## src/rtl/cpu_core_param.sv

```systemverilog
// Parametrised multi-cycle CPU core: writable instruction memory, start/halt
// handshake, zero/sign/carry flags, conditional branches and a debug read port.
module cpu_core_param #(
  parameter int DW = 8,
  parameter int RB = 2,
  parameter int AW = 4
) (
  input  logic                  clk,
  input  logic                  rst,
  input  logic                  im_we,
  input  logic [AW-1:0]         im_addr,
  input  logic [4+2*RB+DW-1:0]  im_wdata,
  input  logic                  start,
  output logic                  busy,
  output logic                  halted,
  output logic [AW-1:0]         pc,
  output logic                  zf,
  output logic                  sf,
  output logic                  cf,
  input  logic [RB-1:0]         dbg_sel,
  output logic [DW-1:0]         dbg_data,
  output logic [15:0]           retired
);

  localparam int IW = 4 + 2*RB + DW;
  localparam int NR = 2**RB;
  localparam int ND = 2**AW;

  localparam logic [3:0] OP_LDI = 4'h1;
  localparam logic [3:0] OP_MOV = 4'h2;
  localparam logic [3:0] OP_ADD = 4'h3;
  localparam logic [3:0] OP_SUB = 4'h4;
  localparam logic [3:0] OP_AND = 4'h5;
  localparam logic [3:0] OP_OR  = 4'h6;
  localparam logic [3:0] OP_XOR = 4'h7;
  localparam logic [3:0] OP_SHL = 4'h8;
  localparam logic [3:0] OP_SHR = 4'h9;
  localparam logic [3:0] OP_CMP = 4'hA;
  localparam logic [3:0] OP_JMP = 4'hB;
  localparam logic [3:0] OP_JZ  = 4'hC;
  localparam logic [3:0] OP_JNZ = 4'hD;
  localparam logic [3:0] OP_JS  = 4'hE;
  localparam logic [3:0] OP_HLT = 4'hF;

  typedef enum logic [1:0] {
    S_IDLE  = 2'd0,
    S_FETCH = 2'd1,
    S_EXEC  = 2'd2,
    S_HALT  = 2'd3
  } state_e;

  state_e          state_q, state_d;
  logic [AW-1:0]   pc_q, pc_d;
  logic [IW-1:0]   ir_q, ir_d;
  logic [DW-1:0]   regs_q [NR];
  logic [DW-1:0]   regs_d [NR];
  logic            zf_q, zf_d, sf_q, sf_d, cf_q, cf_d;
  logic [15:0]     retired_q, retired_d;
  logic [IW-1:0]   imem_q [ND];

  logic [3:0]      op_s;
  logic [RB-1:0]   rd_s, rs_s;
  logic [DW-1:0]   imm_s, a_s, b_s, result_s;
  logic [DW:0]     sum_s, diff_s, alu_ext_s;
  logic            alu_cf_s, reg_wr_s, flag_upd_s, take_s, imem_we_s;

  assign op_s  = ir_q[IW-1 -: 4];
  assign rd_s  = ir_q[DW+2*RB-1 -: RB];
  assign rs_s  = ir_q[DW+RB-1 -: RB];
  assign imm_s = ir_q[DW-1:0];
  assign a_s   = regs_q[rd_s];
  assign b_s   = regs_q[rs_s];

  // Carry and borrow both fall out of the extra top bit of a DW+1 result.
  assign sum_s    = {1'b0, a_s} + {1'b0, b_s};
  assign diff_s   = {1'b0, a_s} - {1'b0, b_s};
  assign result_s = alu_ext_s[DW-1:0];

  assign imem_we_s = im_we & ~rst & ((state_q == S_IDLE) | (state_q == S_HALT));

  // ALU result, carry and write/flag-update strobes for the instruction in ir
  always_comb begin
    alu_ext_s  = {1'b0, a_s};
    alu_cf_s   = cf_q;
    reg_wr_s   = 1'b0;
    flag_upd_s = 1'b0;
    case (op_s)
      OP_LDI: begin alu_ext_s = {1'b0, imm_s}; reg_wr_s = 1'b1; end
      OP_MOV: begin alu_ext_s = {1'b0, b_s};   reg_wr_s = 1'b1; end
      OP_ADD: begin
        alu_ext_s = sum_s;  alu_cf_s = sum_s[DW];  reg_wr_s = 1'b1; flag_upd_s = 1'b1;
      end
      OP_SUB: begin
        alu_ext_s = diff_s; alu_cf_s = diff_s[DW]; reg_wr_s = 1'b1; flag_upd_s = 1'b1;
      end
      OP_AND: begin
        alu_ext_s = {1'b0, a_s & b_s}; alu_cf_s = 1'b0; reg_wr_s = 1'b1; flag_upd_s = 1'b1;
      end
      OP_OR: begin
        alu_ext_s = {1'b0, a_s | b_s}; alu_cf_s = 1'b0; reg_wr_s = 1'b1; flag_upd_s = 1'b1;
      end
      OP_XOR: begin
        alu_ext_s = {1'b0, a_s ^ b_s}; alu_cf_s = 1'b0; reg_wr_s = 1'b1; flag_upd_s = 1'b1;
      end
      OP_SHL: begin
        alu_ext_s = {a_s, 1'b0}; alu_cf_s = a_s[DW-1]; reg_wr_s = 1'b1; flag_upd_s = 1'b1;
      end
      OP_SHR: begin
        alu_ext_s = {2'b00, a_s[DW-1:1]}; alu_cf_s = a_s[0]; reg_wr_s = 1'b1; flag_upd_s = 1'b1;
      end
      OP_CMP: begin
        alu_ext_s = diff_s; alu_cf_s = diff_s[DW]; flag_upd_s = 1'b1;
      end
      default: begin end
    endcase
  end

  // Branch decision, using the flags as they stood before this instruction
  always_comb begin
    take_s = 1'b0;
    case (op_s)
      OP_JMP:  take_s = 1'b1;
      OP_JZ:   take_s = zf_q;
      OP_JNZ:  take_s = ~zf_q;
      OP_JS:   take_s = sf_q;
      default: take_s = 1'b0;
    endcase
  end

  // Next-state logic of the control FSM
  always_comb begin
    state_d = state_q;
    case (state_q)
      S_IDLE, S_HALT: begin
        if (start) state_d = S_FETCH;
        else       state_d = state_q;
      end
      S_FETCH: state_d = S_EXEC;
      S_EXEC: begin
        if (op_s == OP_HLT) state_d = S_HALT;
        else                state_d = S_FETCH;
      end
      default: state_d = S_IDLE;
    endcase
  end

  // FSM outputs decoded from the current state
  always_comb begin
    busy   = 1'b0;
    halted = 1'b0;
    case (state_q)
      S_FETCH, S_EXEC: busy   = 1'b1;
      S_HALT:          halted = 1'b1;
      default: begin busy = 1'b0; halted = 1'b0; end
    endcase
  end

  // Architectural state updates: pc, ir, registers, flags, retire counter
  always_comb begin
    pc_d      = pc_q;
    ir_d      = ir_q;
    regs_d    = regs_q;
    zf_d      = zf_q;
    sf_d      = sf_q;
    cf_d      = cf_q;
    retired_d = retired_q;
    case (state_q)
      S_IDLE, S_HALT: begin
        if (start) begin
          pc_d      = '0;
          retired_d = 16'h0000;
        end else begin
          pc_d      = pc_q;
          retired_d = retired_q;
        end
      end
      S_FETCH: ir_d = imem_q[pc_q];
      S_EXEC: begin
        if (retired_q != 16'hFFFF) retired_d = retired_q + 16'h0001;
        else                       retired_d = retired_q;
        if (reg_wr_s) regs_d[rd_s] = result_s;
        else          regs_d[rd_s] = regs_q[rd_s];
        if (flag_upd_s) begin
          zf_d = (result_s == '0);
          sf_d = result_s[DW-1];
          cf_d = alu_cf_s;
        end else begin
          zf_d = zf_q;
          sf_d = sf_q;
          cf_d = cf_q;
        end
        if (op_s == OP_HLT) pc_d = pc_q;
        else if (take_s)    pc_d = imm_s[AW-1:0];
        else                pc_d = pc_q + AW'(1);
      end
      default: begin end
    endcase
  end

  // State register and architectural flops with synchronous reset
  always_ff @(posedge clk) begin
    if (rst) begin
      state_q   <= S_IDLE;
      pc_q      <= '0;
      ir_q      <= '0;
      zf_q      <= 1'b0;
      sf_q      <= 1'b0;
      cf_q      <= 1'b0;
      retired_q <= 16'h0000;
      for (int i = 0; i < NR; i++) regs_q[i] <= '0;
    end else begin
      state_q   <= state_d;
      pc_q      <= pc_d;
      ir_q      <= ir_d;
      zf_q      <= zf_d;
      sf_q      <= sf_d;
      cf_q      <= cf_d;
      retired_q <= retired_d;
      regs_q    <= regs_d;
    end
  end

  // Instruction memory keeps its contents across reset; writes only while stopped
  always_ff @(posedge clk) begin
    if (imem_we_s) imem_q[im_addr] <= im_wdata;
  end

  assign pc       = pc_q;
  assign zf       = zf_q;
  assign sf       = sf_q;
  assign cf       = cf_q;
  assign retired  = retired_q;
  assign dbg_data = regs_q[dbg_sel];

endmodule

```

## config.mk

```make
export PLATFORM = ihp-sg13g2
export DESIGN_NAME = cpu_core_param
export DESIGN_NICKNAME = d
export VERILOG_FILES = /design/src/rtl/cpu_core_param.sv
export SDC_FILE = /design/constraint.sdc
export NUM_CORES = 1
export LEC_CHECK = 0
export BUFFER_PORTS_ARGS = -buffer_cell sg13g2_buf_4
export CAP_MARGIN = 5
export CORE_MARGIN = 25
export CORE_UTILIZATION = 66
export DETAILED_ROUTE_END_ITERATION = 6
export PLACE_DENSITY = 0.95
export REMOVE_ABC_BUFFERS = 1
export SYNTH_ARGS = -nofsm -noshare
export SYNTH_HDL_FRONTEND = slang
export SYNTH_SLANG_ARGS = --single-unit
export TNS_END_PERCENT = 100
```

## constraint.sdc

```tcl
create_clock -name clk -period 3.35 [get_ports clk]
set_input_delay 0 -clock clk [delete_from_list [all_inputs] [get_ports clk]]
set_output_delay 0 -clock clk [all_outputs]
set_load 0.01 [all_outputs]
```

## ihp-sg13g2_excerpts/config.mk

```make
# Excerpt of ihp-sg13g2/config.mk
# A value set with ?= is a default, which the design's own settings replace.
export DONT_USE_CELLS += \
sg13g2_lgcp_1 \
sg13g2_sighold \
sg13g2_slgcp_1 \
sg13g2_dfrbp_2
export IO_PLACER_V ?= Metal2
export IO_PLACER_H ?= Metal3
export CORE_MARGIN ?= 17.5
export PLACE_DENSITY ?= 0.65
export MIN_ROUTING_LAYER    ?= Metal2
export MAX_ROUTING_LAYER    ?= Metal5
```

## ihp-sg13g2_excerpts/tech.lef

```lef
# Excerpt of ihp-sg13g2/lef/sg13g2_tech.lef
LAYER Metal2
  TYPE ROUTING ;
  DIRECTION VERTICAL ;
  PITCH 0.48 ;
  WIDTH 0.20 ;
END Metal2
LAYER Metal3
  TYPE ROUTING ;
  DIRECTION HORIZONTAL ;
  PITCH 0.42 ;
  WIDTH 0.20 ;
END Metal3
LAYER Metal4
  TYPE ROUTING ;
  DIRECTION VERTICAL ;
  PITCH 0.48 ;
  WIDTH 0.20 ;
END Metal4
LAYER Metal5
  TYPE ROUTING ;
  DIRECTION HORIZONTAL ;
  PITCH 0.42 ;
  WIDTH 0.20 ;
END Metal5
# Excerpt of ihp-sg13g2/lef/sg13g2_stdcell.lef
SITE CoreSite
  CLASS CORE ;
  SIZE 0.48 BY 3.78 ;
END CoreSite
```

## ihp-sg13g2_excerpts/setRC.tcl

```tcl
# Excerpt of ihp-sg13g2/setRC.tcl
# kohm/um and pF/um, for estimates until the routed wires are extracted.
set_layer_rc -layer Metal2 -resistance 2.53519E-03 -capacitance 1.69121E-04
set_layer_rc -layer Metal3 -resistance 1.54329E-03 -capacitance 1.82832E-04
set_layer_rc -layer Metal4 -resistance 6.31424E-04 -capacitance 1.66454E-04
set_layer_rc -layer Metal5 -resistance 6.84051E-04 -capacitance 8.57431E-05
set_wire_rc -signal -resistance 2.07259E-03 -capacitance 1.73072E-04
set_wire_rc -clock -resistance 2.48603E-03 -capacitance 1.44812E-04
```

## ihp-sg13g2_excerpts/cells.lib

```liberty
/* Excerpt of the cell library that the flow read, with its values unchanged. It holds, for a
   selection of cell families, the type with the most total area after synthesis (run 1). Some cells
   of the worst setup path after synthesis (run 1) are included. Some of that path's arcs have their
   delay table, in full. Where several tables fit an arc's edges, the slowest sets its delay; tables
   that set no delay on this path are left out. Everything else is left out. */
/* ihp-sg13g2/lib/sg13g2_stdcell_typ_1p20V_25C.lib */
library (sg13g2_stdcell_typ_1p20V_25C) {
  delay_model : table_lookup;
  capacitive_load_unit (1,pf);
  leakage_power_unit : "1pW";
  time_unit : "1ns";
  voltage_unit : "1V";
  nom_temperature : 25;
  nom_voltage : 1.2;
  operating_conditions (sg13g2_stdcell_typ_1p20V_25C) {
    process : 1;
    temperature : 25;
    voltage : 1.2;
  }
  lu_table_template (TIMING_DELAY_7x7ds1) {
    variable_1 : input_net_transition;
    variable_2 : total_output_net_capacitance;
  }
  cell (sg13g2_a221oi_1) {
    area : 14.5152;
    pin (Y) {
      direction : "output";
      function : "!((A1*A2)+(B1*B2)+C1)";
      timing () {
        related_pin : "B2";
        timing_sense : negative_unate;
        timing_type : combinational;
        when : "(A1 * !A2 * B1 * !C1)";
        cell_rise (TIMING_DELAY_7x7ds1) {
          index_1 ("0.0186, 0.0966, 0.174, 0.3294, 0.6408, 1.263, 2.5074");
          index_2 ("0.001, 0.0234, 0.039, 0.0648, 0.108, 0.18, 0.3");
          values ( \
            "0.107336, 0.3069, 0.444153, 0.670791, 1.05023, 1.68157, 2.73412", \
            "0.136267, 0.33759, 0.475176, 0.70241, 1.08132, 1.71433, 2.76564", \
            "0.157489, 0.364341, 0.502094, 0.729024, 1.10886, 1.74051, 2.79396", \
            "0.190059, 0.415989, 0.55627, 0.784059, 1.16386, 1.79589, 2.8489", \
            "0.23475, 0.5061, 0.657984, 0.894278, 1.27707, 1.90975, 2.9628", \
            "0.292029, 0.639331, 0.81966, 1.08393, 1.48967, 2.13348, 3.18669", \
            "0.375875, 0.83052, 1.06028, 1.38107, 1.84952, 2.54799, 3.6347" \
          );
        }
      }
    }
    pin (A1) {
      direction : "input";
      capacitance : 0.00296655;
    }
    pin (A2) {
      direction : "input";
      capacitance : 0.00300247;
    }
    pin (B1) {
      direction : "input";
      capacitance : 0.00292453;
    }
    pin (B2) {
      direction : "input";
      capacitance : 0.00302059;
    }
    pin (C1) {
      direction : "input";
      capacitance : 0.0028559;
    }
  }
  cell (sg13g2_buf_1) {
    area : 7.2576;
    cell_leakage_power : 110.317;
    pin (X) {
      direction : "output";
      function : "A";
    }
    pin (A) {
      direction : "input";
      capacitance : 0.00226339;
    }
  }
  cell (sg13g2_buf_8) {
    area : 23.5872;
    pin (X) {
      direction : "output";
      function : "A";
      timing () {
        related_pin : "A";
        timing_sense : positive_unate;
        timing_type : combinational;
        cell_fall (TIMING_DELAY_7x7ds1) {
          index_1 ("0.0186, 0.0966, 0.174, 0.3294, 0.6408, 1.263, 2.5074");
          index_2 ("0.001, 0.1872, 0.312, 0.5184, 0.864, 1.44, 2.4");
          values ( \
            "0.0630408, 0.128584, 0.164302, 0.222447, 0.319423, 0.480942, 0.749679", \
            "0.100198, 0.166951, 0.202729, 0.260967, 0.357986, 0.519298, 0.787991", \
            "0.124937, 0.193854, 0.229647, 0.287936, 0.384826, 0.546217, 0.814808", \
            "0.160674, 0.234479, 0.270332, 0.328381, 0.425315, 0.58644, 0.855168", \
            "0.209615, 0.292884, 0.329405, 0.386781, 0.483137, 0.643491, 0.912004", \
            "0.270826, 0.368124, 0.405768, 0.465241, 0.5607, 0.720198, 0.98756", \
            "0.347584, 0.465706, 0.509064, 0.569767, 0.666411, 0.82741, 1.09411" \
          );
        }
      }
    }
    pin (A) {
      direction : "input";
      capacitance : 0.00856578;
    }
  }
  cell (sg13g2_dfrbpq_1) {
    area : 48.9888;
    cell_leakage_power : 510.516;
    pin (Q) {
      direction : "output";
      function : "IQ";
    }
    pin (CLK) {
      direction : "input";
      capacitance : 0.00276968;
    }
    pin (D) {
      direction : "input";
      capacitance : 0.00141962;
    }
    pin (RESET_B) {
      direction : "input";
      capacitance : 0.00508666;
    }
    ff (IQ,IQN) {
      clear : "RESET_B'";
      clocked_on : "CLK";
      next_state : "D";
    }
  }
  cell (sg13g2_mux2_1) {
    area : 18.144;
    cell_leakage_power : 246.339;
    pin (X) {
      direction : "output";
      function : "(!S*A0)+(S*A1)";
    }
    pin (A0) {
      direction : "input";
      capacitance : 0.00278055;
    }
    pin (A1) {
      direction : "input";
      capacitance : 0.00288461;
    }
    pin (S) {
      direction : "input";
      capacitance : 0.00505031;
    }
  }
  cell (sg13g2_nand2_1) {
    area : 7.2576;
    cell_leakage_power : 81.2456;
    pin (Y) {
      direction : "output";
      function : "!(A*B)";
    }
    pin (A) {
      direction : "input";
      capacitance : 0.00288593;
    }
    pin (B) {
      direction : "input";
      capacitance : 0.00297812;
    }
  }
  cell (sg13g2_nand3_1) {
    area : 9.072;
    pin (Y) {
      direction : "output";
      function : "!(A*B*C)";
      timing () {
        related_pin : "C";
        timing_sense : negative_unate;
        timing_type : combinational;
        cell_rise (TIMING_DELAY_7x7ds1) {
          index_1 ("0.0186, 0.0966, 0.174, 0.3294, 0.6408, 1.263, 2.5074");
          index_2 ("0.001, 0.0234, 0.039, 0.0648, 0.108, 0.18, 0.3");
          values ( \
            "0.0313866, 0.0958941, 0.139441, 0.211636, 0.330721, 0.53022, 0.861751", \
            "0.0617536, 0.139592, 0.184045, 0.255866, 0.375537, 0.575159, 0.906614", \
            "0.0792797, 0.175198, 0.224006, 0.298042, 0.417999, 0.617091, 0.948859", \
            "0.102656, 0.231595, 0.291776, 0.376799, 0.503878, 0.705288, 1.03718", \
            "0.132787, 0.314283, 0.394878, 0.504831, 0.656829, 0.876483, 1.21634", \
            "0.167397, 0.421963, 0.536974, 0.685804, 0.887002, 1.15827, 1.54223", \
            "0.202573, 0.555001, 0.719473, 0.935239, 1.21367, 1.58174, 2.07117" \
          );
        }
      }
    }
    pin (A) {
      direction : "input";
      capacitance : 0.00287977;
    }
    pin (B) {
      direction : "input";
      capacitance : 0.00300949;
    }
    pin (C) {
      direction : "input";
      capacitance : 0.00297917;
    }
  }
  cell (sg13g2_o21ai_1) {
    area : 9.072;
    cell_leakage_power : 126.64;
    pin (Y) {
      direction : "output";
      function : "!((A1+A2)*B1)";
    }
    pin (A1) {
      direction : "input";
      capacitance : 0.00337155;
    }
    pin (A2) {
      direction : "input";
      capacitance : 0.0033406;
    }
    pin (B1) {
      direction : "input";
      capacitance : 0.00320963;
    }
  }
}
```

---- Word level (Yosys, flattened, before mapping) ----
Memories as Yosys holds them, arrays and structs flattened. A register that Yosys moved wholly into a read port is not among the register bits.
Cells that the tools add are included.
operators by class
  $add $sub $neg .......................... 4
  multiply operators ...................... 0
  divide/modulo/power cells ............... 0
  $lt $le $gt $ge ......................... 4
  equality and inequality tests ........... 22
  shift operators ......................... 0
  mux-type cells .......................... 33
  bitwise operators ....................... 11
  reduce and logical (&&, ||, !) cells .... 15
operators by type and width
  operator                                                   count
  one-hot mux 8 bit (9 select lines)                         1
  bitwise mux 32 bit                                         2
  2-to-1 mux 8 bit                                           7
  binary-select mux 8 bit (select 2 bit)                     3
  == test 4 bit (second input constant)                      8
  2-to-1 mux 16 bit                                          2
  2-to-1 mux 32 bit                                          1
  one-hot mux 16 bit (2 select lines)                        1
  adder 16 x 1 -> 16 bit (second input constant)             1
  demux 8 bit (select 2 bit)                                 1
  == test 4 x 3 -> 1 bit (second input constant)             4
  inequality test 16 bit (second input constant)             1
  2-to-1 mux 4 bit                                           3
  adder 8 x 8 -> 9 bit                                       1
  greater-or-equal comparator 3 bit (second input constant)  3
  NOT 2 -> 3 bit                                             3
  AND reduction 3 bit                                        3
  OR reduction 9 bit                                         1
  subtractor 8 x 8 -> 9 bit                                  1
  bitwise AND 8 bit                                          1
  == test 4 x 2 -> 1 bit (second input constant)             2
  zero test 8 bit                                            1
  OR 8 bit                                                   1
  one-hot mux 4 bit (2 select lines)                         1
  other kinds (23)                                           36
storage, ports and cells
  register bits ........................... 57
  latch bits .............................. 0
  bits in writable memories ............... 256
  memory bits (read-only) ................. 0
  logic and storage cells ................. 100
  memories ................................ 1
memories
  memory  depth  width  read ports  clocked after Yosys merged registers in  write ports  line  RTL
  imem_q  16     16     1           1                                        1            59    logic [IW-1:0] imem_q [ND];

---- Longest topological paths before layout ----
Gate-level depths: netlist (run 1).
  word-level depth ........................ 8
  depth in mapped cells ................... 16
  gate-level depth less buffers ........... 9

---- Worst setup path after synthesis (run 1) ----
Ideal clock, no wire load.
  path kind ............................... register -> register
  start point ............................. register ir_q[11] (read register of imem_q)
  end point ............................... register zf_q (netlist: zf)
  data arrival time ....................... 1.791 ns
  data required time ...................... 3.233 ns
  slack ................................... 1.442 ns
  cell stages (with the launch flop) ...... 14
  clock period less this slack ............ 1.908 ns
  cells stage by stage .................... dfrbpq_1 > buf_16 > mux4_1 > buf_4 > nand2b_2 > nand3_1 > buf_2 > a22oi_1 > or2_1 > a221oi_1 > mux2_2 > buf_8 > nor3_2 > a21o_1
between the ends
  word-level cells in the longest chain between the ends .. 7
  elaborated cells between the ends (all ways) .. 11
  those cells by class .................... add/sub (2); mux (4); bitwise (4); reduce/logical (1)
ends and longest elaborated chain
  item                                                      line  RTL
  start: declaration                                        54    logic [IW-1:0] ir_q, ir_d;
  NOT 2 -> 3 bit (implied by the code) (*)                  71    assign a_s = regs_q[rd_s];
  binary-select mux 8 bit (select 2 bit) (*)                71
  2-to-1 mux 8 bit (implied by the code) (*) (2 in series)  71
  adder 8 x 8 -> 9 bit (tied with other cells)              75    assign sum_s = {1'b0, a_s} + {1'b0, b_s};
  one-hot mux 8 bit (9 select lines) (*)                    87    case (op_s)
  zero test 8 bit (*)                                       184   zf_d = (result_s == '0);
  end signal: assignment                                    215   zf_q <= zf_d;
  end: declaration                                          57    logic zf_q, zf_d, sf_q, sf_d, cf_q, cf_d;
Mark *: on every way between the ends. The rest lies on a longest branch, timed or not. The select of a mux whose other input is x is not followed.
A chain may end at the register's enable or synchronous reset.

---- Worst setup path after layout (run 1) ----
  start point ............................. register ir_q[11] (read register of imem_q)
  end point ............................... register regs_q[15] in the netlist's numbering
between the ends
  word-level cells in the longest chain between the ends .. 8
  elaborated cells between the ends (all ways) .. 18
  those cells by class .................... add/sub (2); order compare (2); mux (9); bitwise (4); reduce/logical (1)
ends and longest elaborated chain
  item                                                  line          RTL
  NOT 2 -> 3 bit (implied by the code) (*)              71, 181, 182
  binary-select mux 8 bit (select 2 bit)                71, 182
  2-to-1 mux 8 bit (implied by the code) (2 in series)  71, 182
  adder 8 x 8 -> 9 bit (tied with other cells)          75
  one-hot mux 8 bit (9 select lines)                    87
  bitwise mux 32 bit                                    181           if (reg_wr_s) regs_d[rd_s] = result_s;
  2-to-1 mux 32 bit (*)                                 181
  end signal: assignment                                219           regs_q <= regs_d;
  end: declaration                                      55            logic [DW-1:0] regs_q [NR];
Marks and branches as above.

---- Use of the excerpt's cells after synthesis (run 1) ----
cells by type
  cell type                      count  area (um^2)
  dfrbpq_1                       329    16117.3
  mux2_1                         308    5588.4
  o21ai_1                        110    997.9
  buf_1                          120    870.9
  nand2_1                        114    827.4
  nand3_1                        44     399.2
  buf_8                          11     259.5
  a221oi_1                       13     188.7
  types not in the excerpt (35)  584    7426.9
  total                          1633   32676.1

---- Worst setup path after synthesis (run 1), arc by arc ----
Ideal clock, no wire load.
launch
  path kind ............................... register -> register
  launch clock arrival .................... 0.0000 ns
arcs
  cell type  arc     transitions  input slew (ns)  fanout  load (pF)  arc delay (ns)
  dfrbpq_1   CLK->Q  rise->rise   0.0000           1       0.0173     0.1948
  buf_16     A->X    rise->rise   0.0798           8       0.0572     0.0968
  mux4_1     S0->X   rise->fall   0.0307           1       0.0036     0.2102
  buf_4      A->X    fall->fall   0.0402           9       0.0266     0.0906
  nand2b_2   A_N->Y  fall->fall   0.0356           3       0.0112     0.1157
  nand3_1    C->Y    fall->rise   0.0537           1       0.0027     0.0503
  buf_2      A->X    rise->rise   0.0376           4       0.0115     0.0814
  a22oi_1    A1->Y   rise->fall   0.0361           3       0.0088     0.0856
  or2_1      A->X    fall->fall   0.0808           2       0.0080     0.1364
  a221oi_1   B2->Y   fall->rise   0.0431           3       0.0115     0.2100
  mux2_2     S->X    rise->fall   0.2112           1       0.0084     0.2347
  buf_8      A->X    fall->fall   0.0450           5       0.0189     0.0820
  nor3_2     A->Y    fall->rise   0.0236           2       0.0057     0.0926
  a21o_1     A1->X   rise->rise   0.0792           1       0.0014     0.1099
end of the path
  data arrival time ....................... 1.7910 ns
  data required time ...................... 3.2332 ns
  slack ................................... 1.4422 ns

==> results of run 1 <==
[flip-flops by register name (all words and copies together), names as in the netlist, 2 cells and up]
name and cells:
ir_q 16, imem_q 256, retired 16, pc 4, regs_q 32, state_q 2
[cell usage in the layout (no fill, tap or decap), drive strengths merged, types with 15 or more instances in the layout]
master	n
buf	275
nand3	44
tiehi	329
mux4	65
dlygate4sd3	18
a22oi	34
mux2	309
inv	32
nor2	104
nor2b	26
nor3	34
nand2b	41
nand2	115
and2	21
dfrbpq	329
o21ai	110
a21oi	84
nand4	15
[worst max-delay path: stages, from the launching register on]
cell and delay (ns):
dfrbpq_1 0.26, buf_1 0.18, buf_1 0.24, mux4_1 0.25, buf_1 0.15, nand2_1 0.09, o21ai_1 0.12, a22oi_1 0.24
o21ai_1 0.22, a21o_2 0.16, nand4_1 0.28, o21ai_1 0.19, nand3_1 0.12
[area by class of cell]
class                   count  area, sq um  share of cell area [%]
clock buffers              58         2430                    6.44
flip-flops and latches    329        16100                    42.6
multi-input cells        1074        14400                    38.1
repair buffers            235         2290                    6.06
tie cells                 329         2390                    6.31
clock inverters             1         5.44                  0.0144
inverters                  31          171                   0.451
[layer usage]
metal / GRT usage [%] / share of wire [%]
Metal5: 0 / 0.13
Metal4: 1.64 / 10
Metal3: 16.3 / 37
Metal2: 34.6 / 53
[worst min path at each step]
stage | cells past startpoint | from | to | slack (ns)
after floorplan | 1 | rst | ir_q[0] | 0.05
after CTS | 3 | im_addr[0] | imem_q[12][14] | 0.0006
after global placement | 2 | im_wdata[0] | imem_q[8][0] | 0.20
final | 3 | im_addr[0] | imem_q[12][14] | 0.03
after global routing | 3 | im_addr[0] | imem_q[12][14] | 0.01
after detailed placement | 2 | im_wdata[3] | imem_q[8][3] | 0.21
[metrics by stage]
stage               utilization, %  cells
floorplan                        -   1763
global placement              72.2   1980
detailed placement            72.2   1980
CTS                           77.8   2057
global route                  77.8   2057
finish                        77.8   2057
[report_power, final]
group | total, mW | internal (mW) | switching (mW)
clock | 3.54 | 2.31 | 1.23
combinational | 0.950 | 0.521 | 0.428
sequential | 6.34 | 6.09 | 0.245
[kinds of logic after synthesis]
family | Yosys count
AND/OR/NAND/NOR | 444
multiplexers | 374
flip-flops | 329
AO/OA/AOI/OAI | 251
buffers and inverters | 229
XOR/XNOR | 5
other | 1
==> results.md, run 1 <==
- Status: finished, final reports clean
- Chip width: 273 um
- CTS hold repair buffers: 18
- Wirelength, routed: 72100 um
- Setup TNS: 0 ns
- DR pass1 iterations: 5
- I/O Pins: 59
- Final setup vio count: 0
- Source of the critical timing path: ir_q[11]
- Root buf cell: buf_8
- Power Dens Cells: 286 nW/um^2
- Antenna Nets Post-Route: 0
- DRC viols: 0
- RR Endpoint: regs_q[15]
- Core ar.: 48600 sq um
- Design Power: 10.8 mW
- Crit. End Element: flip-flop
- First-pass GRT wire length: 109000 um
- Final Max Tran Viols: 0
- Peak Freq: 379 MHz
- Worst rel slew slack: 72.4%
- Final worst slack: 0.714 ns
- Initial detailed-routing violation count: 1207
- Final #Nets: 2077
- Antenna fix cells: 0
- Total GRT Usage: 12.6%
- Fin. Hold Viols: 0
- Die height: 273 um
- DR WL/cell: 35.0 um
- Final period util: 78.7%
- Syn-to-layout area delta: 15.8%
- WL Metal4: 7490 um
- Post-CTS sizing: 0
- Synthesized area: 32700 sq um
- XOR/XNOR Fraction of Synth Area: 0.222%
- Worst Reg-to-Reg Cells: 12
- Simple-gate share of the synthesized area: 11.6%
- CTS tree: built
- LEAKAGE: 981 nW
- DIE AREA: 74300 sq um
- Number of global-route vias before repair: 14186
- Share of layout cells above drive strength 1: 6.37%
- Part of the Yosys area used for sequential elements: 49.3%
- Yosys reg bits: 329
- Global route overflow: 0
- Largest family of logic cells by synthesized area: multiplexers
- RR Startpoint: ir_q[11]
- Post-synth top flop: dfrbpq_1
- Largest net degree at the start of global routing: 9
- Setup bufs post-CTS: 0
- DP HPWL: 49000 um
- Max Clock Skew: 0.0156 ns
- Worst-Skew Late Latency: 0.33 ns
- Finished Cell Area: 37800 sq um
- Num rows: 58
- CP Max Fanout: 7
- Initial antenna violation count: 0
- Routed Metal3 length: 26500 um
- Num CTS Buffers: 51
- Total number of vias: 14591
- Post-DP Area: 35100 sq um
- Clock transition at path regs: 0.03 ns
- Kind of critical path: flip-flop to flip-flop
- Filler Cells Inserted: 1669
- Max Buffers Root-to-Sink: 3
- Hold Crit Class: input pin to flip-flop
- Gate Count Post-Synth: 1633
- RSZ-0062 raised after global routing: no
- Shortest period the worst path allows: 2.64 ns
- Critical path launch point type: flip-flop
- Initial Utilization: 67.2%
- Max IR drop VDD: 6.55 mV
- Count leader, synth: dfrbpq_1
- Biggest area consumer among synthesized cells: dfrbpq_1
- Reg-to-reg setup timing slack: 0.71 ns
- Setup crit end: regs_q[15]
- Synth top area share: 49.3%
- Most frequent cells after synthesis: 329 x dfrbpq_1, 308 x mux2_1, 120 x buf_1
- H-tree level count: 3
- WL Metal2: 38000 um
- Vias/cell: 7.09
- PortBufs: 58
- Sink Count: 329
- Max-fanout violation count: 0
- Maxcap violations: 0
- Tap cells: 0
- Synthesized area per cell: 20.0 sq um
- Final Wtd Congestion: 0.529
- Worst Path Arrival: 2.83 ns
- Critical Path RT: 3.54 ns
- Worst Tran Pin Value: 0.693 ns
- Synth unique cells: 43
- Hold_ws: 0.0340 ns
- Pre-CTS WS: 0.831 ns
- YS warnings: 1
- Mux cell area share after synthesis: 24.7%
- Synth top area cells: dfrbpq_1 49%, mux2_1 17%, mux4_1 7.6%
- Post-synthesis compound-gate area fraction: 7.52%
(Power assumes the default switching activity.)
==> inputs of run 2 (changes only) <==
Settings changed: CORE_UTILIZATION 66 to 56, PLACE_DENSITY 0.95 to 0.9.
Clock period 3.35 ns to 2.2 ns, I/O delays scaled along.
==> run 2 against run 1 <==
Compared with the run above:
- register-to-register slack lost 0.60 ns
- largest cell class unchanged
- utilization shrank 11 points
- sequential share of layout area shrank 0.38 points
- global-route usage shrank 2.6 points
- worst setup slack lost 0.60 ns
- count of clock-buffer cells in the layout is the same
- clock power grew 51%
==> results.md, run 2 (synthesis gave the netlist of run 1 again) <==
- Shortest period the worst path allows: 2.09 ns (was 2.64 ns)
- Antenna fix cells: 0 (unchanged)
- Hold Crit Class: input pin to flip-flop (unchanged)
- DR pass1 iterations: 5 (unchanged)
- DR WL/cell: 31.3 um (was 35.0 um)
- Initial Utilization: 56.9% (was 67.2%)
- Global route overflow: 0 (unchanged)
- Max Buffers Root-to-Sink: 3 (unchanged)
- Max reg flops: 256 (unchanged)
- Antenna Nets Post-Route: 0 (unchanged)
- Syn-to-layout area delta: 16.8% (was 15.8%)
- LEAKAGE: 1490 nW (was 981 nW)
- Critical Path RT: 2.41 ns (was 3.54 ns)
- Sequential Power Share: 58.8% (was 58.5%)
- Sw Pwr: 2.76 mW (was 1.90 mW)
- Total GRT Usage: 9.98% (was 12.6%)
- Die height: 292 um (was 273 um)
- Hold_ws: 0.0541 ns (was 0.0340 ns)
- Final Wtd Congestion: 0.527 (was 0.529)
- Worst-Skew Late Latency: 0.33 ns (about the same)
- Wirelength, routed: 65600 um (was 72100 um)
- Status: finished, final reports clean (unchanged)
- DIE AREA: 85000 sq um (was 74300 sq um)
- Worst Tran Pin Value: 0.434 ns (was 0.693 ns)
- Num CTS Buffers: 51 (unchanged)
- Final core utilization: 66.5% (was 77.8%)
- DRC viols: 0 (unchanged)
- DP HPWL: 47800 um (was 49000 um)
- Core ar.: 57400 sq um (was 48600 sq um)
- Routed Metal3 length: 26100 um (was 26500 um)
- Initial antenna violation count: 0 (unchanged)
- Most frequent cells in the layout: 329 x tiehi, 327 x dfrbpq_1, 308 x mux2_1 (was 329 x dfrbpq_1, 329 x tiehi, 308 x mux2_1)
- Hold Path Stages: 3 (unchanged)
- Comb pwr share: 8.5% (was 8.8%)
- WL Metal4: 4060 um (was 7490 um)
- Sw Share: 16.9% (was 17.6%)
- Root buf cell: buf_8 (unchanged)
- PortBufs: 58 (unchanged)
- WL Metal2: 35400 um (was 38000 um)
- Setup TNS: 0 ns (unchanged)
- Clock transition at path regs: 0.03 ns (about the same)
- Number of global-route vias before repair: 13838 (was 14186)
- CP Max Fanout: 7 (unchanged)
- CTS tree: built (unchanged)
- Worst Reg-to-Reg Cells: 11 (was 12)
- Kind of critical path: flip-flop to flip-flop (unchanged)
- Maxcap violations: 0 (unchanged)
- Max-fanout violation count: 0 (unchanged)
- Worst rel slew slack: 82.7% (was 72.4%)
- Tap cells: 0 (unchanged)
- Worst Path Arrival: 2.29 ns (was 2.83 ns)
- I/O Pins: 59 (unchanged)
- Final #Nets: 2115 (was 2077)
- Crit. End Element: flip-flop (unchanged)
- H-tree level count: 3 (unchanged)
- Critical path launch point type: flip-flop (unchanged)
- Chip width: 292 um (was 273 um)
- Total number of vias: 13816 (was 14591)
- Biggest register: imem_q (unchanged)
- Largest net degree at the start of global routing: 9 (unchanged)
- Commonest non-fill, non-tap cell in the layout: tiehi
- Peak Freq: 479 MHz (was 379 MHz)
- Final period util: 94.9% (was 78.7%)
- Initial detailed-routing violation count: 1143 (was 1207)
- Internal power: 13.6 mW (was 8.92 mW)
- Vias/cell: 6.59 (was 7.09)
- Clock Power Share: 32.7% (about the same)
- First-pass GRT wire length: 101000 um (was 109000 um)
- Max IR drop VDD: 7.46 mV (was 6.55 mV)
- Sink Count: 329 (unchanged)
- Fin. Hold Viols: 0 (unchanged)
- Share of layout cells above drive strength 1: 7.49% (was 6.37%)
- Max Clock Skew: 0.0137 ns (was 0.0156 ns)
- Top Registers: imem_q (256), regs_q (32) (unchanged)
- Final Max Tran Viols: 0 (unchanged)
- Power Dens Cells: 428 nW/um^2 (was 286 nW/um^2)
- Final setup vio count: 0 (unchanged)
- Num rows: 63 (was 58)
## run 2: area by class of cell
cell class,instances,area [sq um]
clock buffer,58,2430
inverter,31,171
timing repair buffer,273,2620
sequential,329,16100
clock inverter,1,5.44
multi-input combinational,1074,14400
fill,2418,19200
tie,329,2390
## run 2: layer usage
layer	share of wire [%]	global-route usage (%)
Metal2	54	26.6
Metal3	40	14.2
Metal4	6.2	0.545
Metal5	0.078	0
## run 2: critical path, stage by stage (launching register included)
cell and delay (ns):
dfrbpq_1 0.20, buf_2 0.18, mux4_1 0.19, a22oi_1 0.11
o21ai_1 0.21, a22oi_1 0.23, o21ai_1 0.21, a21o_2 0.15
nand4_1 0.09, buf_1 0.15, nor3_2 0.12, a21o_1 0.12
## run 2: power by group through the flow
stage | Sequential [mW] | Combinational, mW | Clock [mW]
5_1_grt | 9.67 | 1.51 | 5.54
2_1_floorplan | 9.55 | 0.980 | 0
6_report | 9.61 | 1.40 | 5.34
3_3_place_gp | 9.61 | 1.26 | 0
3_5_place_dp | 9.66 | 1.31 | 0
4_1_cts | 9.61 | 1.37 | 5.33
## run 2: stage by stage
| step | power, mW | instance area (sq um) | cells | setup slack (ns) |
|---|---|---|---|---|
| floorplan | 10.5 | 33100 | 1763 | -0.568 |
| global placement | 10.9 | 35400 | 2009 | 0.150 |
| detailed placement | 11.0 | 35400 | 2009 | 0.0859 |
| CTS | 16.3 | 38100 | 2086 | 0.0679 |
| global route | 16.7 | 38200 | 2095 | -0.0210 |
| finish | 16.4 | 38200 | 2095 | 0.112 |
## run 2: worst paths after layout
path                startpoint       endpoint  slack, ns
setup / recovery       ir_q[8]             zf       0.11
hold / removal    im_wdata[15]  imem_q[5][15]       0.05
setup reg to reg       ir_q[8]             zf       0.11
hold reg to reg   imem_q[7][7]   imem_q[7][7]       0.31
## run 2: timing repair
item / 4_1_cts / 5_1_grt
endpoints found under the setup margin: 0 / 70
setup buffers: 0 / 9
hold endpoints to repair: 40 / 0
hold buffers: 18 / 0
resized for setup: 0 / 4
==> inputs of run 3 (changes only) <==
Settings changed: CELL_PAD_IN_SITES_DETAIL_PLACEMENT set to 0, CELL_PAD_IN_SITES_GLOBAL_PLACEMENT set to 1, CORE_UTILIZATION 56 to 47, PLACE_DENSITY 0.9 to 0.89.
==> run 3 against run 2 <==
Compared with the run above:
- register-to-register slack hardly changed
- count of clock-buffer cells in the layout stayed put
- worst hold slack worse by 0.021 ns
- via count is 6.4% lower
- utilization is 11 points lower
- maximum frequency is 0.44% lower
- sequential power hardly changed
- critical path depth is 1 lower
==> results.md, run 3 (synthesis gave the netlist of run 1 again) <==
- Max Clock Skew: 0.0119 ns (was 0.0137 ns)
- Num rows: 69 (was 63)
- Antenna fix cells: 0 (unchanged)
- Pre-CTS WS: 0.110 ns (was 0.0859 ns)
- Initial antenna violation count: 0 (unchanged)
- Final #Nets: 2108 (was 2115)
- Multi-input gate area: 14400 sq um (about the same)
- Max reg flops: 256 (unchanged)
- Critical Path RT: 2.40 ns (was 2.41 ns)
- Shortest period the worst path allows: 2.10 ns (was 2.09 ns)
- Critical path launch point type: flip-flop (unchanged)
- Initial detailed-routing violation count: 626 (was 1143)
- Peak Freq: 477 MHz (was 479 MHz)
- Antenna Nets Post-Route: 0 (unchanged)
- Hold_ws: 0.0326 ns (was 0.0541 ns)
- Biggest register: imem_q (unchanged)
- Non-Filler Instances: 2088 (was 2095)
- Total number of vias: 12930 (was 13816)
- Design Power: 16.3 mW (was 16.4 mW)
- Kind of critical path: flip-flop to flip-flop (unchanged)
- Sink Count: 329 (unchanged)
- DIE AREA: 98400 sq um (was 85000 sq um)
- WL Metal2: 34100 um (was 35400 um)
- Status: finished, final reports clean (unchanged)
- Slowest stage delay, CP: 0.33 ns (was 0.23 ns)
- Crit. End Element: flip-flop (unchanged)
- CTS tree: built (unchanged)
- Largest net degree at the start of global routing: 9 (unchanged)
- Slowest-stage cell, CP: dfrbpq_1 (was a22oi_1)
- Number of global-route vias before repair: 13652 (was 13838)
- Most frequent cells in the layout: 329 x dfrbpq_1, 329 x tiehi, 308 x mux2_1 (was 329 x tiehi, 327 x dfrbpq_1, 308 x mux2_1)
- Wirelength, routed: 62500 um (was 65600 um)
- Finished Cell Area: 38100 sq um (was 38200 sq um)
- Final Wtd Congestion: 0.513 (was 0.527)
- Power Dens Cells: 426 nW/um^2 (was 428 nW/um^2)
- Placed cell count: 2015 (was 2009)
- Syn-to-layout area delta: 16.7% (was 16.8%)
- Fin. Hold Viols: 0 (unchanged)
- Final worst slack: 0.103 ns (was 0.112 ns)
- Die height: 314 um (was 292 um)
- Final Max Tran Viols: 0 (unchanged)
- Share of layout cells above drive strength 1: 7.61% (was 7.49%)
- Total GRT Usage: 8.19% (was 9.98%)
- Maxcap violations: 0 (unchanged)
- Root buf cell: buf_8 (unchanged)
- Clock transition at path regs: 0.03 ns (about the same)
- Max IR drop VDD: 32.9 mV (was 7.46 mV)
- Vias/cell: 6.19 (was 6.59)
- DRC viols: 0 (unchanged)
- Routed Metal3 length: 26400 um (was 26100 um)
- First-pass GRT wire length: 96500 um (was 101000 um)
- Final core utilization: 55.6% (was 66.5%)
- FF+latch area: 16100 sq um (about the same)
- Core ar.: 68600 sq um (was 57400 sq um)
- Worst-Skew Late Latency: 0.32 ns (was 0.33 ns)
- Reg-to-reg setup timing slack: 0.10 ns (was 0.11 ns)
- PortBufs: 58 (unchanged)
- DP HPWL: 48200 um (was 47800 um)
- Cells along the critical path: buf_1 -> mux4_1 -> nand2b_1 -> nand2_1 -> a22oi_1 -> or2_1 -> a221oi_1 -> mux2_2 -> nor3_2 -> a21o_1 (was buf_2 -> mux4_1 -> a22oi_1 -> o21ai_1 -> a22oi_1 -> o21ai_1 -> a21o_2 -> nand4_1 -> buf_1 -> nor3_2 -> a21o_1)
- CP Max Fanout: 7 (unchanged)
- Top Registers: imem_q (256), regs_q (32) (unchanged)
- DR WL/cell: 29.9 um (was 31.3 um)
- Final setup vio count: 0 (unchanged)
- Worst rel slew slack: 77.4% (was 82.7%)
- Num CTS Buffers: 51 (unchanged)
- Tap cells: 0 (unchanged)
- Post-DP Area: 35500 sq um (was 35400 sq um)
- Final period util: 95.3% (was 94.9%)
- Setup bufs post-CTS: 0 (unchanged)
- I/O Pins: 59 (unchanged)
- Filler Cells Inserted: 3540 (was 2418)
- H-tree level count: 3 (unchanged)
- Global route overflow: 0 (unchanged)
- LEAKAGE: 2150 nW (was 1490 nW)
- Initial Utilization: 47.6% (was 56.9%)
- Setup TNS: 0 ns (unchanged)
- Max-fanout violation count: 0 (unchanged)
- DR pass1 iterations: 5 (unchanged)
- RSZ-0062 raised after global routing: no
- Hold Crit Class: input pin to flip-flop (unchanged)
- Max Buffers Root-to-Sink: 3 (unchanged)
- Worst Tran Pin Value: 0.567 ns (was 0.434 ns)
- Chip width: 314 um (was 292 um)
- WL Metal4: 1970 um (was 4060 um)
- Worst Path Arrival: 2.30 ns (was 2.29 ns)
-- run 3: layout make-up --
cell class	count	area share, %
multi-input combinational	1074	37.8
clock inverter	1	0.0143
tie	329	6.26
clock buffer	58	6.38
sequential	329	42.2
timing repair buffer	266	6.84
inverter	31	0.447
-- run 3: metal layers --
metal	part of all wire, %	GRT usage [%]	vias up
Metal5	0.040	0	-
Metal4	3.1	0.147	5
Metal3	42	12.5	294
Metal2	55	20.9	5969
Metal1	-	-	6662
-- run 3: critical path: cells and delay by family, from the launching register on --
kind,cells,cell delay [ns]
and+or+nand+nor,4,0.51
AOI/OAI and AO/OA,3,0.43
buffers and inverters,1,0.20
muxes,2,0.51
DFF,1,0.33
-- run 3: where the power goes --
part	internal [mW]	switching, mW
Combinational	0.798	0.555
Clock	3.52	1.80
Sequential	9.28	0.315
Total	13.6	2.67
-- run 3: path summary, 6_finish.rpt --
path,startpoint,to,cells past startpoint
worst max register to register,ir_q[11],zf,10
worst max-delay path,ir_q[11],zf,10
worst min register to register,imem_q[7][10],imem_q[7][10],2
worst min-delay path,im_wdata[10],imem_q[7][10],4
-- run 3: what timing repair did --
| action | in CTS | in global routing |
|---|---|---|
| hold buffers | 14 | 0 |
| endpoints found under the setup margin | 0 | 1 |
| endpoints found under the hold margin | 61 | 0 |
| resized for setup | 0 | 1 |
